==> config.mk <==
export PLATFORM = ihp-sg13g2
export DESIGN_NAME = prime_scan
export DESIGN_NICKNAME = d
export VERILOG_FILES = /design/src/rtl/prime_scan_pkg.sv /design/src/rtl/prime_lut.sv /design/src/rtl/prime_scan.sv
export SDC_FILE = /design/constraint.sdc
export NUM_CORES = 1
export LEC_CHECK = 0
export ABC_AREA = 1
export BUFFER_PORTS_ARGS = -buffer_cell sg13g2_buf_2
export CAP_MARGIN = 15
export CORE_AREA = 22 22 85 88
export CTS_CLUSTER_SIZE = 7
export DETAILED_ROUTE_END_ITERATION = 10
export DIE_AREA = 0 0 107 110
export GPL_TIMING_DRIVEN = 0
export MAX_ROUTING_LAYER = Metal4
export PLACE_DENSITY = 0.7
export SLEW_MARGIN = 40
export SYNTH_ARGS = -nofsm -noshare
export SYNTH_HDL_FRONTEND = slang
export SYNTH_SLANG_ARGS = --single-unit
==> constraint.sdc <==
create_clock -name clk_i -period 1.5 [get_ports clk_i]
set_input_delay 0.225 -clock clk_i [delete_from_list [all_inputs] [get_ports clk_i]]
set_output_delay 0.225 -clock clk_i [all_outputs]
set_load 0.01 [all_outputs]
==> src/rtl/prime_scan_pkg.sv <==
// -----------------------------------------------------------------------------
// prime_scan_pkg
//
// Shared definitions for the prime range scanner:
//   state_t    - scanner FSM states (IDLE, SCAN, DONE)
//   value_t    - the 4-bit value type swept by the scanner
//   PRIME_MASK - one bit per 4-bit value, set where that value is prime
//                (2, 3, 5, 7, 11, 13)
//   maskPrime  - helper that looks a value up in PRIME_MASK
// -----------------------------------------------------------------------------
package prime_scan_pkg;

    typedef enum logic [1:0] {
        IDLE = 2'd0,
        SCAN = 2'd1,
        DONE = 2'd2
    } state_t;

    typedef logic [3:0] value_t;

    localparam logic [15:0] PRIME_MASK = 16'h28AC;

    // Bit v of the mask is the prime flag for value v.
    function automatic logic maskPrime(input value_t v);
        return PRIME_MASK[v];
    endfunction

endpackage : prime_scan_pkg

==> src/rtl/prime_lut.sv <==
// -----------------------------------------------------------------------------
// prime_lut
//
// Combinational 4-bit prime flag. Behaves exactly like the existing prime
// detector: the input's bit 3 corresponds to the detector's 'a' input and
// bit 0 to its 'd' input.
//
// Ports:
//   value_i  [3:0]  value to classify
//   prime_o         1 when value_i is in {2, 3, 5, 7, 11, 13}
// -----------------------------------------------------------------------------
module prime_lut
    import prime_scan_pkg::*;
(
    input  logic [3:0] value_i,
    output logic       prime_o
);

    always_comb begin
        prime_o = maskPrime(value_t'(value_i));
    end

endmodule : prime_lut

==> src/rtl/prime_scan.sv <==
// -----------------------------------------------------------------------------
// prime_scan
//
// Sequential range scanner feeding the 4-bit prime detector. A start request
// in IDLE captures a [lo, hi] range; the scanner then presents one value per
// cycle (with a valid strobe), tallies how many of them are prime and pulses
// done for one cycle at the end. A range with lo > hi is rejected immediately
// with a done+err pulse and an empty tally.
//
// Optional feature (macro PRIME_SCAN_BOUNDS_EN): adds first_prime_o,
// last_prime_o and prime_found_o, which record the first and last prime
// values encountered during the sweep.
//
// Ports:
//   clk_i          clock, all state updates on the rising edge
//   rst_ni         asynchronous active-low reset
//   start_i        begin a sweep (only looked at in IDLE)
//   lo_i  [3:0]    first value of the sweep
//   hi_i  [3:0]    last value of the sweep, inclusive
//   busy_o         high while the sweep is running
//   cur_o [3:0]    value currently presented to the detector (bit 3 = a)
//   cur_valid_o    cur_o is a live sweep value this cycle
//   cur_prime_o    prime flag for cur_o, low outside the sweep
//   prime_cnt_o    running/final prime tally, held until the next start
//   done_o         one-cycle end-of-sweep pulse
//   err_o          one-cycle pulse alongside done_o when lo_i > hi_i
//   first_prime_o, last_prime_o, prime_found_o  (PRIME_SCAN_BOUNDS_EN only)
// -----------------------------------------------------------------------------
module prime_scan
    import prime_scan_pkg::*;
#(
    parameter int CNT_W = 5
) (
    input  logic             clk_i,
    input  logic             rst_ni,
    input  logic             start_i,
    input  logic [3:0]       lo_i,
    input  logic [3:0]       hi_i,
    output logic             busy_o,
    output logic [3:0]       cur_o,
    output logic             cur_valid_o,
    output logic             cur_prime_o,
    output logic [CNT_W-1:0] prime_cnt_o,
    output logic             done_o,
    output logic             err_o
`ifdef PRIME_SCAN_BOUNDS_EN
    ,
    output logic [3:0]       first_prime_o,
    output logic [3:0]       last_prime_o,
    output logic             prime_found_o
`endif
);

    // -------------------------------------------------------------------------
    // State and datapath registers
    // -------------------------------------------------------------------------
    state_t            state_q, state_d;
    value_t            cur_q,   cur_d;
    value_t            hi_q,    hi_d;
    logic [CNT_W-1:0]  cnt_q,   cnt_d;
    logic              err_q,   err_d;
    logic              lutPrime;
    logic              rangeBad;

`ifdef PRIME_SCAN_BOUNDS_EN
    value_t            first_prime_q, first_prime_d;
    value_t            last_prime_q,  last_prime_d;
    logic              found_q,       found_d;
`endif

    // The single prime lookup always classifies the presented value.
    prime_lut u_prime_lut (
        .value_i (cur_q),
        .prime_o (lutPrime)
    );

    assign rangeBad = (lo_i > hi_i);

    // -------------------------------------------------------------------------
    // State register: all scanner state resets asynchronously to idle/zero.
    // -------------------------------------------------------------------------
    always_ff @(posedge clk_i or negedge rst_ni) begin
        if (!rst_ni) begin
            state_q <= IDLE;
            cur_q   <= '0;
            hi_q    <= '0;
            cnt_q   <= '0;
            err_q   <= 1'b0;
`ifdef PRIME_SCAN_BOUNDS_EN
            first_prime_q <= '0;
            last_prime_q  <= '0;
            found_q       <= 1'b0;
`endif
        end else begin
            state_q <= state_d;
            cur_q   <= cur_d;
            hi_q    <= hi_d;
            cnt_q   <= cnt_d;
            err_q   <= err_d;
`ifdef PRIME_SCAN_BOUNDS_EN
            first_prime_q <= first_prime_d;
            last_prime_q  <= last_prime_d;
            found_q       <= found_d;
`endif
        end
    end

    // -------------------------------------------------------------------------
    // Next-state and output logic.
    // Termination compares cur against the captured hi before incrementing,
    // so a sweep ending at 15 stops there instead of wrapping to 0. The tally
    // picks up the last value's flag on the edge that enters DONE, so the
    // count is already final during the done pulse.
    // -------------------------------------------------------------------------
    always_comb begin
        state_d     = state_q;
        cur_d       = cur_q;
        hi_d        = hi_q;
        cnt_d       = cnt_q;
        err_d       = err_q;
        busy_o      = 1'b0;
        cur_valid_o = 1'b0;
        cur_prime_o = 1'b0;
        done_o      = 1'b0;
        err_o       = 1'b0;
`ifdef PRIME_SCAN_BOUNDS_EN
        first_prime_d = first_prime_q;
        last_prime_d  = last_prime_q;
        found_d       = found_q;
`endif

        case (state_q)
            IDLE: begin
                if (start_i) begin
                    cnt_d = '0;
                    err_d = rangeBad;
`ifdef PRIME_SCAN_BOUNDS_EN
                    first_prime_d = '0;
                    last_prime_d  = '0;
                    found_d       = 1'b0;
`endif
                    if (rangeBad) begin
                        state_d = DONE;
                    end else begin
                        hi_d    = hi_i;
                        cur_d   = lo_i;
                        state_d = SCAN;
                    end
                end
            end

            SCAN: begin
                busy_o      = 1'b1;
                cur_valid_o = 1'b1;
                cur_prime_o = lutPrime;
                cnt_d       = cnt_q + {{(CNT_W-1){1'b0}}, lutPrime};
`ifdef PRIME_SCAN_BOUNDS_EN
                if (lutPrime) begin
                    if (!found_q) begin
                        first_prime_d = cur_q;
                    end
                    last_prime_d = cur_q;
                    found_d      = 1'b1;
                end
`endif
                if (cur_q == hi_q) begin
                    state_d = DONE;
                end else begin
                    cur_d = cur_q + 4'd1;
                end
            end

            DONE: begin
                done_o  = 1'b1;
                err_o   = err_q;
                err_d   = 1'b0;
                state_d = IDLE;
            end

            default: begin
                state_d = IDLE;
            end
        endcase
    end

    assign cur_o       = cur_q;
    assign prime_cnt_o = cnt_q;

`ifdef PRIME_SCAN_BOUNDS_EN
    assign first_prime_o = first_prime_q;
    assign last_prime_o  = last_prime_q;
    assign prime_found_o = found_q;
`endif

endmodule : prime_scan

==> metrics.log, run 1 <==
[metrics] Avg Inst Size Synth: 13.9 sq um
[metrics] total chip power: 1750 uW
[metrics] global-route track usage on Metal2: 12.6%
[metrics] dominant combinational cell family by area after synthesis: simple AND/OR/NAND/NOR gates
[metrics] total overflow reported by the global router: 0
[metrics] postcts setup bufs: 0
[metrics] mux cell area share after synthesis: 0%
[metrics] final worst slack: 0.392 ns
[metrics] max_slew headroom: 90.4%
[metrics] CTS tree: done
[metrics] pin count of the biggest net entering global routing: 9
[metrics] ratio of cells with drive above 1 in the final layout: 30.9%
[metrics] number of slew-limit violations in the final report: 0
[metrics] Worst-Margin Slew: 0.240 ns
[metrics] final routed wire length divided by cell count: 22.6 um
[metrics] number of clock sinks: 16
[metrics] GP Congestion: 0.620
[metrics] Setup Total Neg Slack: 0 ns
[metrics] Finished Layout Cells: 162
[metrics] fraction of the mapped netlist area in compound gates: 10.2%
[metrics] area taken by flip-flops and latches: 784 sq um
[metrics] setup repair after global routing missed its margin: false
[metrics] Metal3 Track Usage GR: 6.72%
[metrics] Max Cap Violations: 0
[metrics] level count of the clock H-tree: 2
[metrics] final period demand of the worst path: 1.11 ns
[metrics] instance count of the mapped netlist: 129
[metrics] maximum buffer depth of the clock tree: 2
[metrics] die span in y: 110 um
[metrics] Metal4 Resource Use GR: 0.0408%
[metrics] total core area: 0.00404 sq mm
[metrics] syn nets: 140
[metrics] overall die width: 107 um
[metrics] Worst Skew: 0.00711 ns
[metrics] clock-pin transition on the worst setup and hold timing paths: 0.05 ns
[metrics] combined global-route utilization of all metal layers: 6.47%
[metrics] register area share after synthesis: 43.7%
[metrics] number of different library cells in the post-synthesis netlist: 24
[metrics] dpl cell area: 0.00204 sq mm
[metrics] Final setup viols: 0
[metrics] area of combinational cells with multiple inputs: 862 sq um
[metrics] HPWL after detailed placement: 2.91 mm
[metrics] residual DRC count: 0
[metrics] well tap count: 0
[metrics] sort of element at the end of the critical path: output port
[metrics] Power per Cell Area: 841 mW/mm^2
[metrics] Post-Layout Inst Area: 0.00208 sq mm
[metrics] Detailed Routing Iterations Pass 1: 4
[metrics] insertion delay to the later sink of the worst-skew pair: 0.19 ns
[metrics] arrival time at the worst endpoint: 0.88 ns
[metrics] Starting DRT DRC Count: 65
[metrics] starting density of the core: 44.4%
[metrics] post-place setup slack: 0.317 ns
[metrics] fmax: 903 MHz
[metrics] category of the critical setup timing path: reg -> out
[metrics] Yosys warnings: 1
[metrics] TritonCTS buffer count: 5
[metrics] PostCTS Resize Cnt: 0
[metrics] Hold Vio Cnt, Final: 0
[metrics] count of antenna diodes in the layout: 0
[metrics] Leakage: 0.129 uW
[metrics] most common flop cell mapped by yosys: sg13g2_dfrbpq_1
[metrics] critical path required time: 1.27 ns
[metrics] IO buf count: 24
[metrics] kind of start point of the critical path: flip-flop
[metrics] total die area: 0.0118 sq mm
[metrics] net count of the finished layout: 175
[metrics] number of antenna violations at the first check in global routing: 0
[metrics] number of rows created at floorplan: 17
[metrics] class of the tightest hold or removal check: in -> reg
[metrics] final WL: 3.67 mm
[metrics] Clk Tree Root Cell: sg13g2_buf_2
[metrics] number of cells in the design after placement: 157
[metrics] first-pass GRT wire length: 5.59 mm
[metrics] vias: 885
[metrics] Hold-fix buffers, CTS: 0
[metrics] Final Cycle Share: 73.8%
[metrics] Simple-Gate Fraction of Synth Area: 33.0%
[metrics] run status: complete, no violations
[metrics] share of the synthesized netlist area taken by xor and xnor gates: 4.86%
[metrics] peak fanout along the critical path: 5
[metrics] number of max-fanout violations in the final report: 0
[metrics] worst IR drop on VDD: 0.00513 V
[metrics] count of boundary I/O pins: 25
[metrics] most crowded layer after global routing: Metal2
[metrics] number of storage elements in the synthesis netlist: 16
[metrics] FILL cells: 253
[metrics] number of vias per cell: 5.46
[metrics] vias in the first global route: 899
[metrics] cell area after technology mapping: 0.00179 sq mm
[metrics] Layout Area Growth over Synthesis: 16.3%
[metrics] antenna-violating nets left: 0
-- critical path, cell delays in order (launching register included) --
cell	delay, ns
sg13g2_dfrbpq_1	0.30
sg13g2_nand2_1	0.11
sg13g2_nand2_2	0.06
sg13g2_nand2_2	0.07
sg13g2_nor2_1	0.07
sg13g2_buf_2	0.09
-- synth_stat cells (all sizes together) (2+ instances only) --
cell / instances / share of area, %
inv: 15 / 6.0
xnor2: 2 / 1.6
nor2b: 5 / 2.9
xor2: 4 / 3.2
nor2: 9 / 3.8
dfrbpq: 16 / 44
nand3: 12 / 6.1
nand2: 38 / 17
a21oi: 7 / 3.5
buf: 3 / 2.2
nor3: 2 / 1.0
o21ai: 12 / 6.1
-- cell type report --
cell class | instances | area share [%]
clock buffer | 5 | 2.18
multi-input combinational | 95 | 41.3
inverter | 15 | 5.13
timing repair buffer | 28 | 11.8
buffer | 3 | 1.91
sequential | 16 | 37.6
-- power by group --
part / switching, uW / internal, uW
logic: 372 / 298
clock network: 94.8 / 65.9
registers: 120 / 804
total: 586 / 1170
-- placed cells by master (no fill, tap or decap) --
| cell type | n |
|---|---|
| sg13g2_a21oi_1 | 7 |
| sg13g2_nand2_1 | 28 |
| sg13g2_nand3b_1 | 1 |
| sg13g2_nor2_1 | 8 |
| sg13g2_nor2b_2 | 2 |
| sg13g2_nor3_1 | 2 |
| sg13g2_a22oi_1 | 1 |
| sg13g2_nor2b_1 | 3 |
| sg13g2_inv_2 | 4 |
| sg13g2_and2_1 | 1 |
| sg13g2_buf_1 | 5 |
| sg13g2_nor2_2 | 1 |
| sg13g2_inv_4 | 1 |
| sg13g2_xnor2_1 | 2 |
| sg13g2_nand2b_1 | 1 |
| sg13g2_nand2_2 | 10 |
| sg13g2_buf_2 | 30 |
| sg13g2_buf_8 | 1 |
| sg13g2_xor2_1 | 4 |
| sg13g2_o21ai_1 | 12 |
| sg13g2_nand3_1 | 12 |
| sg13g2_dfrbpq_1 | 16 |
| sg13g2_inv_1 | 9 |
| sg13g2_inv_8 | 1 |
-- through the flow --
stage,hold WS [ns],util [%]
5_1_grt,0.190,51.6
3_5_place_dp,0.289,50.5
6_report,0.209,51.6
2_1_floorplan,0.268,-
4_1_cts,0.195,51.6
3_3_place_gp,0.282,49.8
-- state kept, by name, indices dropped and copies added, names as in the netlist --
signal	cells
prime_cnt_o	5
cur_o	4
hi_q	4
state_q	2
err_q	1
-- cell families (layout without fill, tap and decap cells) --
family	Yosys count	after routing
xor gates and xnor gates	6	6
buffers and inverters	18	51
DFF	16	16
and+or+nand+nor	69	69
AOI/OAI and AO/OA	20	20
-- routing by layer --
layer | routed length, um | up-vias
Metal1 | - | 490
Metal2 | 2070 | 381
Metal3 | 1520 | 14
Metal4 | 78 | 0
Metal5 | 0 | -
-- worst paths after layout --
| path | startpoint | slack (ns) | cells past startpoint | endpoint |
|---|---|---|---|---|
| min in group asynchronous | rst_ni | 0.23 | 1 | prime_cnt_o[2]$_DFFE_PN0P_ |
| hold reg to reg | prime_cnt_o[3]$_DFFE_PN0P_ | 0.30 | 2 | prime_cnt_o[3]$_DFFE_PN0P_ |
| hold / removal | hi_i[0] | 0.21 | 3 | hi_q[0]$_DFFE_PN0P_ |
| setup reg to reg | state_q[0]$_DFFE_PN0P_ | 0.44 | 7 | hi_q[2]$_DFFE_PN0P_ |
| setup / recovery | cur_o[2]$_DFFE_PN0P_ | 0.39 | 5 | cur_prime_o |
| max in group asynchronous | rst_ni | 0.72 | 3 | prime_cnt_o[1]$_DFFE_PN0P_ |
Note: power is estimated with default switching activity, not from simulation.
==> run 2: changes to the inputs <==
Settings changed: ABC_AREA 1 to 0, PLACE_DENSITY 0.7 to 0.75.
Clock period 1.5 ns to 1 ns, I/O delays scaled along.
==> run 2 against run 1 <==
  * Worst setup slack got worse by 0.49 ns
  * Area after synthesis rose by 4.1%
  * Sequential share of layout area fell by 7.9 points
  * Count of clock-buffer cells in the layout rose by 3
  * Wire length rose by 35%
  * Design area rose by 28%
  * The flow now finishes with violations (negative setup slack)
  * Utilization rose by 15 points
  * Largest cell class unchanged
  * Die area did not move
  * Largest power group is now combinational logic
  * Clock skew rose by 0.00091 ns
==> metrics.log, run 2 <==
[metrics] worst reg2reg path depth: 7 (unchanged)
[metrics] Buffers & Inverters on Critical Path: 2 (+1)
[metrics] Worst-Margin Slew: 0.236 ns (-0.00429 ns)
[metrics] total overflow reported by the global router: 0 (unchanged)
[metrics] setup slack, reg-to-reg: -0.1 ns (-0.54 ns)
[metrics] class of the tightest hold or removal check: in -> reg
[metrics] Metal4 Resource Use GR: 0.490% (+0.45 points)
[metrics] kind of start point of the critical path: flip-flop
[metrics] pin count of the biggest net entering global routing: 9 (unchanged)
[metrics] Detailed Routing Iterations Pass 1: 4 (unchanged)
[metrics] critical path's slowest cell: sg13g2_dfrbpq_2
[metrics] total die area: 0.0118 sq mm (unchanged)
[metrics] arrival time at the worst endpoint: 1.16 ns (+0.28 ns)
[metrics] GP Congestion: 0.630 (+1.7%)
[metrics] register area share after synthesis: 42.0% (-1.7 points)
[metrics] CTS tree: done
[metrics] global-route track usage on Metal2: 16.4% (+3.8 points)
[metrics] most common flop cell mapped by yosys: sg13g2_dfrbpq_1
[metrics] count of antenna diodes in the layout: 0 (unchanged)
[metrics] critical path required time: 1.06 ns (-0.21 ns)
[metrics] Hold-fix buffers, CTS: 0 (unchanged)
[metrics] Yosys warnings: 1 (unchanged)
[metrics] vias in the first global route: 1,208 (+34%)
[metrics] reg2reg end: cur_o[2]$_DFFE_PN0P_
[metrics] number of antenna violations at the first check in global routing: 0 (unchanged)
[metrics] Avg Inst Size Synth: 14.1 sq um (+1.8%)
[metrics] fmax: 909 MHz
[metrics] last element of the critical path: cur_o[2]$_DFFE_PN0P_
[metrics] number of max-fanout violations in the final report: 0 (unchanged)
[metrics] violated checks: negative setup slack
[metrics] residual DRC count: 0 (unchanged)
[metrics] final WL: 4.96 mm (+35%)
[metrics] peak fanout along the critical path: 5 (unchanged)
[metrics] ratio of cells with drive above 1 in the final layout: 34.8% (+4.0 points)
[metrics] worst IR drop on VDD: 0.00946 V (+84%)
[metrics] Metal3 Track Usage GR: 9.08% (+2.4 points)
[metrics] overall die width: 107 um (unchanged)
[metrics] clock-pin transition on the worst setup and hold timing paths: 0.06 ns (about the same)
[metrics] number of rows created at floorplan: 17 (unchanged)
[metrics] sort of element at the end of the critical path: flip-flop
[metrics] run status: finished with violations
[metrics] most numerous cell types in the synthesized netlist: 18 x sg13g2_nor2_1, 16 x sg13g2_dfrbpq_1, 14 x sg13g2_o21ai_1
[metrics] Worst Skew: 0.00802 ns (+0.000910 ns)
[metrics] number of different library cells in the post-synthesis netlist: 21 (-13%)
[metrics] max_slew headroom: 90.6% (+0.17 points)
[metrics] number of clock sinks: 16 (unchanged)
[metrics] Power per Cell Area: 1430 mW/mm^2 (+70%)
[metrics] proportion of netlist area held by the largest area contributor: 42.0% (-1.7 points)
[metrics] die span in y: 110 um (unchanged)
[metrics] worst stage delay on the critical path: 0.22 ns (-0.08 ns)
[metrics] category of the critical setup timing path: reg -> reg
[metrics] antenna-violating nets left: 0 (unchanged)
[metrics] Leakage: 0.106 uW (-18%)
[metrics] instance count of the mapped netlist: 132 (+2.3%)
[metrics] Hold Vio Cnt, Final: 0 (unchanged)
[metrics] dpl cell area: 0.00213 sq mm (+4.3%)
[metrics] Final setup viols: 11 (+11)
[metrics] most common cell after layout, fill and taps aside: sg13g2_buf_2
[metrics] cell area after technology mapping: 0.00187 sq mm (+4.1%)
[metrics] most crowded layer after global routing: Metal2
[metrics] syn nets: 143 (+2.1%)
[metrics] Crit. path cell count: 7 (+2)
[metrics] leading cell types in the layout, fill and taps excluded: 37 x sg13g2_buf_2, 29 x sg13g2_buf_1, 14 x sg13g2_o21ai_1
[metrics] HPWL after detailed placement: 3.39 mm (+17%)
[metrics] Largest register FFs: 5 (unchanged)
[metrics] count of boundary I/O pins: 25 (unchanged)
[metrics] TritonCTS buffer count: 5 (unchanged)
[metrics] level count of the clock H-tree: 2 (unchanged)
[metrics] number of storage elements in the synthesis netlist: 16 (unchanged)
[metrics] top-count cell post-synth: sg13g2_nor2_1
[metrics] first-pass GRT wire length: 7.95 mm (+42%)
[metrics] setup repair after global routing missed its margin: true
[metrics] well tap count: 0 (unchanged)
[metrics] net count of the finished layout: 211 (+21%)
[metrics] Detail Route Metal4 WL: 294 um (+280%)
[metrics] wire length on Metal2: 2.58 mm (+25%)
[metrics] starting density of the core: 46.2% (+1.8 points)
[metrics] maximum buffer depth of the clock tree: 2 (unchanged)
[metrics] vias: 1,234 (+39%)
[metrics] combined global-route utilization of all metal layers: 8.69% (+2.2 points)
[metrics] Clk Tree Root Cell: sg13g2_buf_2
[metrics] Core Util, Final: 66.1% (+15 points)
[metrics] IO buf count: 24 (unchanged)
[metrics] length of routed Metal3 wiring: 2.09 mm (+38%)
[metrics] total chip power: 3830 uW (+120%)
[metrics] number of vias per cell: 6.14 (+12%)
[metrics] critical path launch point: cur_o[1]$_DFFE_PN0P_
[metrics] Layout Area Growth over Synthesis: 43.1%
[metrics] final worst slack: -0.0996 ns (-0.492 ns)
[metrics] total core area: 0.00404 sq mm (unchanged)
[metrics] insertion delay to the later sink of the worst-skew pair: 0.19 ns (about the same)
[metrics] Post-Layout Inst Area: 0.00267 sq mm (+28%)
[metrics] final period demand of the worst path: 1.10 ns
[metrics] cells along the critical path: xnor2_1 > nand3_1 > o21ai_1 > a221oi_1 > buf_2 > buf_2 > a22oi_1
[metrics] main area contributors after synthesis: sg13g2_dfrbpq_1 42%, sg13g2_nor2_1 7.0%, sg13g2_o21ai_1 6.8%, sg13g2_a21oi_1 6.3%, sg13g2_mux2_1 5.8%
[metrics] Final Cycle Share: 110%
[metrics] launch instance of the worst register-to-register path: cur_o[1]$_DFFE_PN0P_
[metrics] Top cell by count, worst path: sg13g2_buf_2
[metrics] crit-path leading delay family: compound AO/OA/AOI/OAI gates
[metrics] Max Cap Violations: 0 (unchanged)
[metrics] Starting DRT DRC Count: 97 (+49%)
[metrics] post-synthesis cell type with the largest combined area: sg13g2_dfrbpq_1
[metrics] number of slew-limit violations in the final report: 0 (unchanged)
[metrics] final routed wire length divided by cell count: 24.7 um (+9.1%)
## run 2: area by class of cell
type,count,area [sq um]
fill,208,1370
multi-input combinational,100,1050
sequential,16,793
timing repair buffer,61,601
inverter,13,85.3
buffer,3,76.2
clock buffer,8,67.1
## run 2: worst min path at each step
stage / startpoint / endpoint / slack [ns] / cells after the start
floorplan: rst_ni / cur_o[2]$_DFFE_PN0P_ / 0.25 / 0
global placement: err_q$_DFFE_PN0P_ / err_q$_DFFE_PN0P_ / 0.28 / 2
detailed placement: err_q$_DFFE_PN0P_ / err_q$_DFFE_PN0P_ / 0.29 / 2
CTS: hi_i[3] / hi_q[3]$_DFFE_PN0P_ / 0.11 / 3
global route: hi_i[3] / hi_q[3]$_DFFE_PN0P_ / 0.10 / 3
finish: hi_i[3] / hi_q[3]$_DFFE_PN0P_ / 0.12 / 3
## run 2: routing by layer
metal	up-vias	share of wire, %
Metal1	605	-
Metal3	64	42
Metal5	-	0
Metal4	0	5.9
Metal2	565	52
## run 2: cell families (layout without fill, tap and decap cells)
family                 after synthesis  in the layout  synth area share [%]
flip-flops                          16             16                  42.0
buffers and inverters               16             85                  5.35
XOR/XNOR                             4              4                  3.11
AO/OA/AOI/OAI                       36             36                  19.1
multiplexers                         6              6                  5.83
AND/OR/NAND/NOR                     54             54                  24.6
## run 2: through the flow
stage | setup TNS [ns] | instances | setup WS [ns] | hold WS, ns
6_report | -0.769 | 201 | -0.0996 | 0.122
5_1_grt | -1.94 | 201 | -0.194 | 0.104
4_1_cts | -0.322 | 196 | -0.0623 | 0.111
3_5_place_dp | -2.81 | 160 | -0.303 | 0.290
3_3_place_gp | -2.01 | 156 | -0.249 | 0.283
2_1_floorplan | -0.0828 | 132 | -0.0394 | 0.247
## run 2: worst reg2reg max path: stages (launching register included)
cell and delay (ns):
sg13g2_dfrbpq_2 0.22, sg13g2_xnor2_1 0.09, sg13g2_nand3_1 0.15, sg13g2_o21ai_1 0.16, sg13g2_a221oi_1 0.06, sg13g2_buf_2 0.11, sg13g2_buf_2 0.09, sg13g2_a22oi_1 0.08
## run 2: repair_timing
action                                  4_1_cts  5_1_grt
pin swaps                                    16       17
endpoints found under the setup margin       17       18
setup buffers                                28        7
resized for setup                            26       14
## run 2: power by group
| part | internal, uW | switching, uW |
|---|---|---|
| Sequential | 1290 | 173 |
| Combinational | 1050 | 1020 |
| Clock | 133 | 158 |
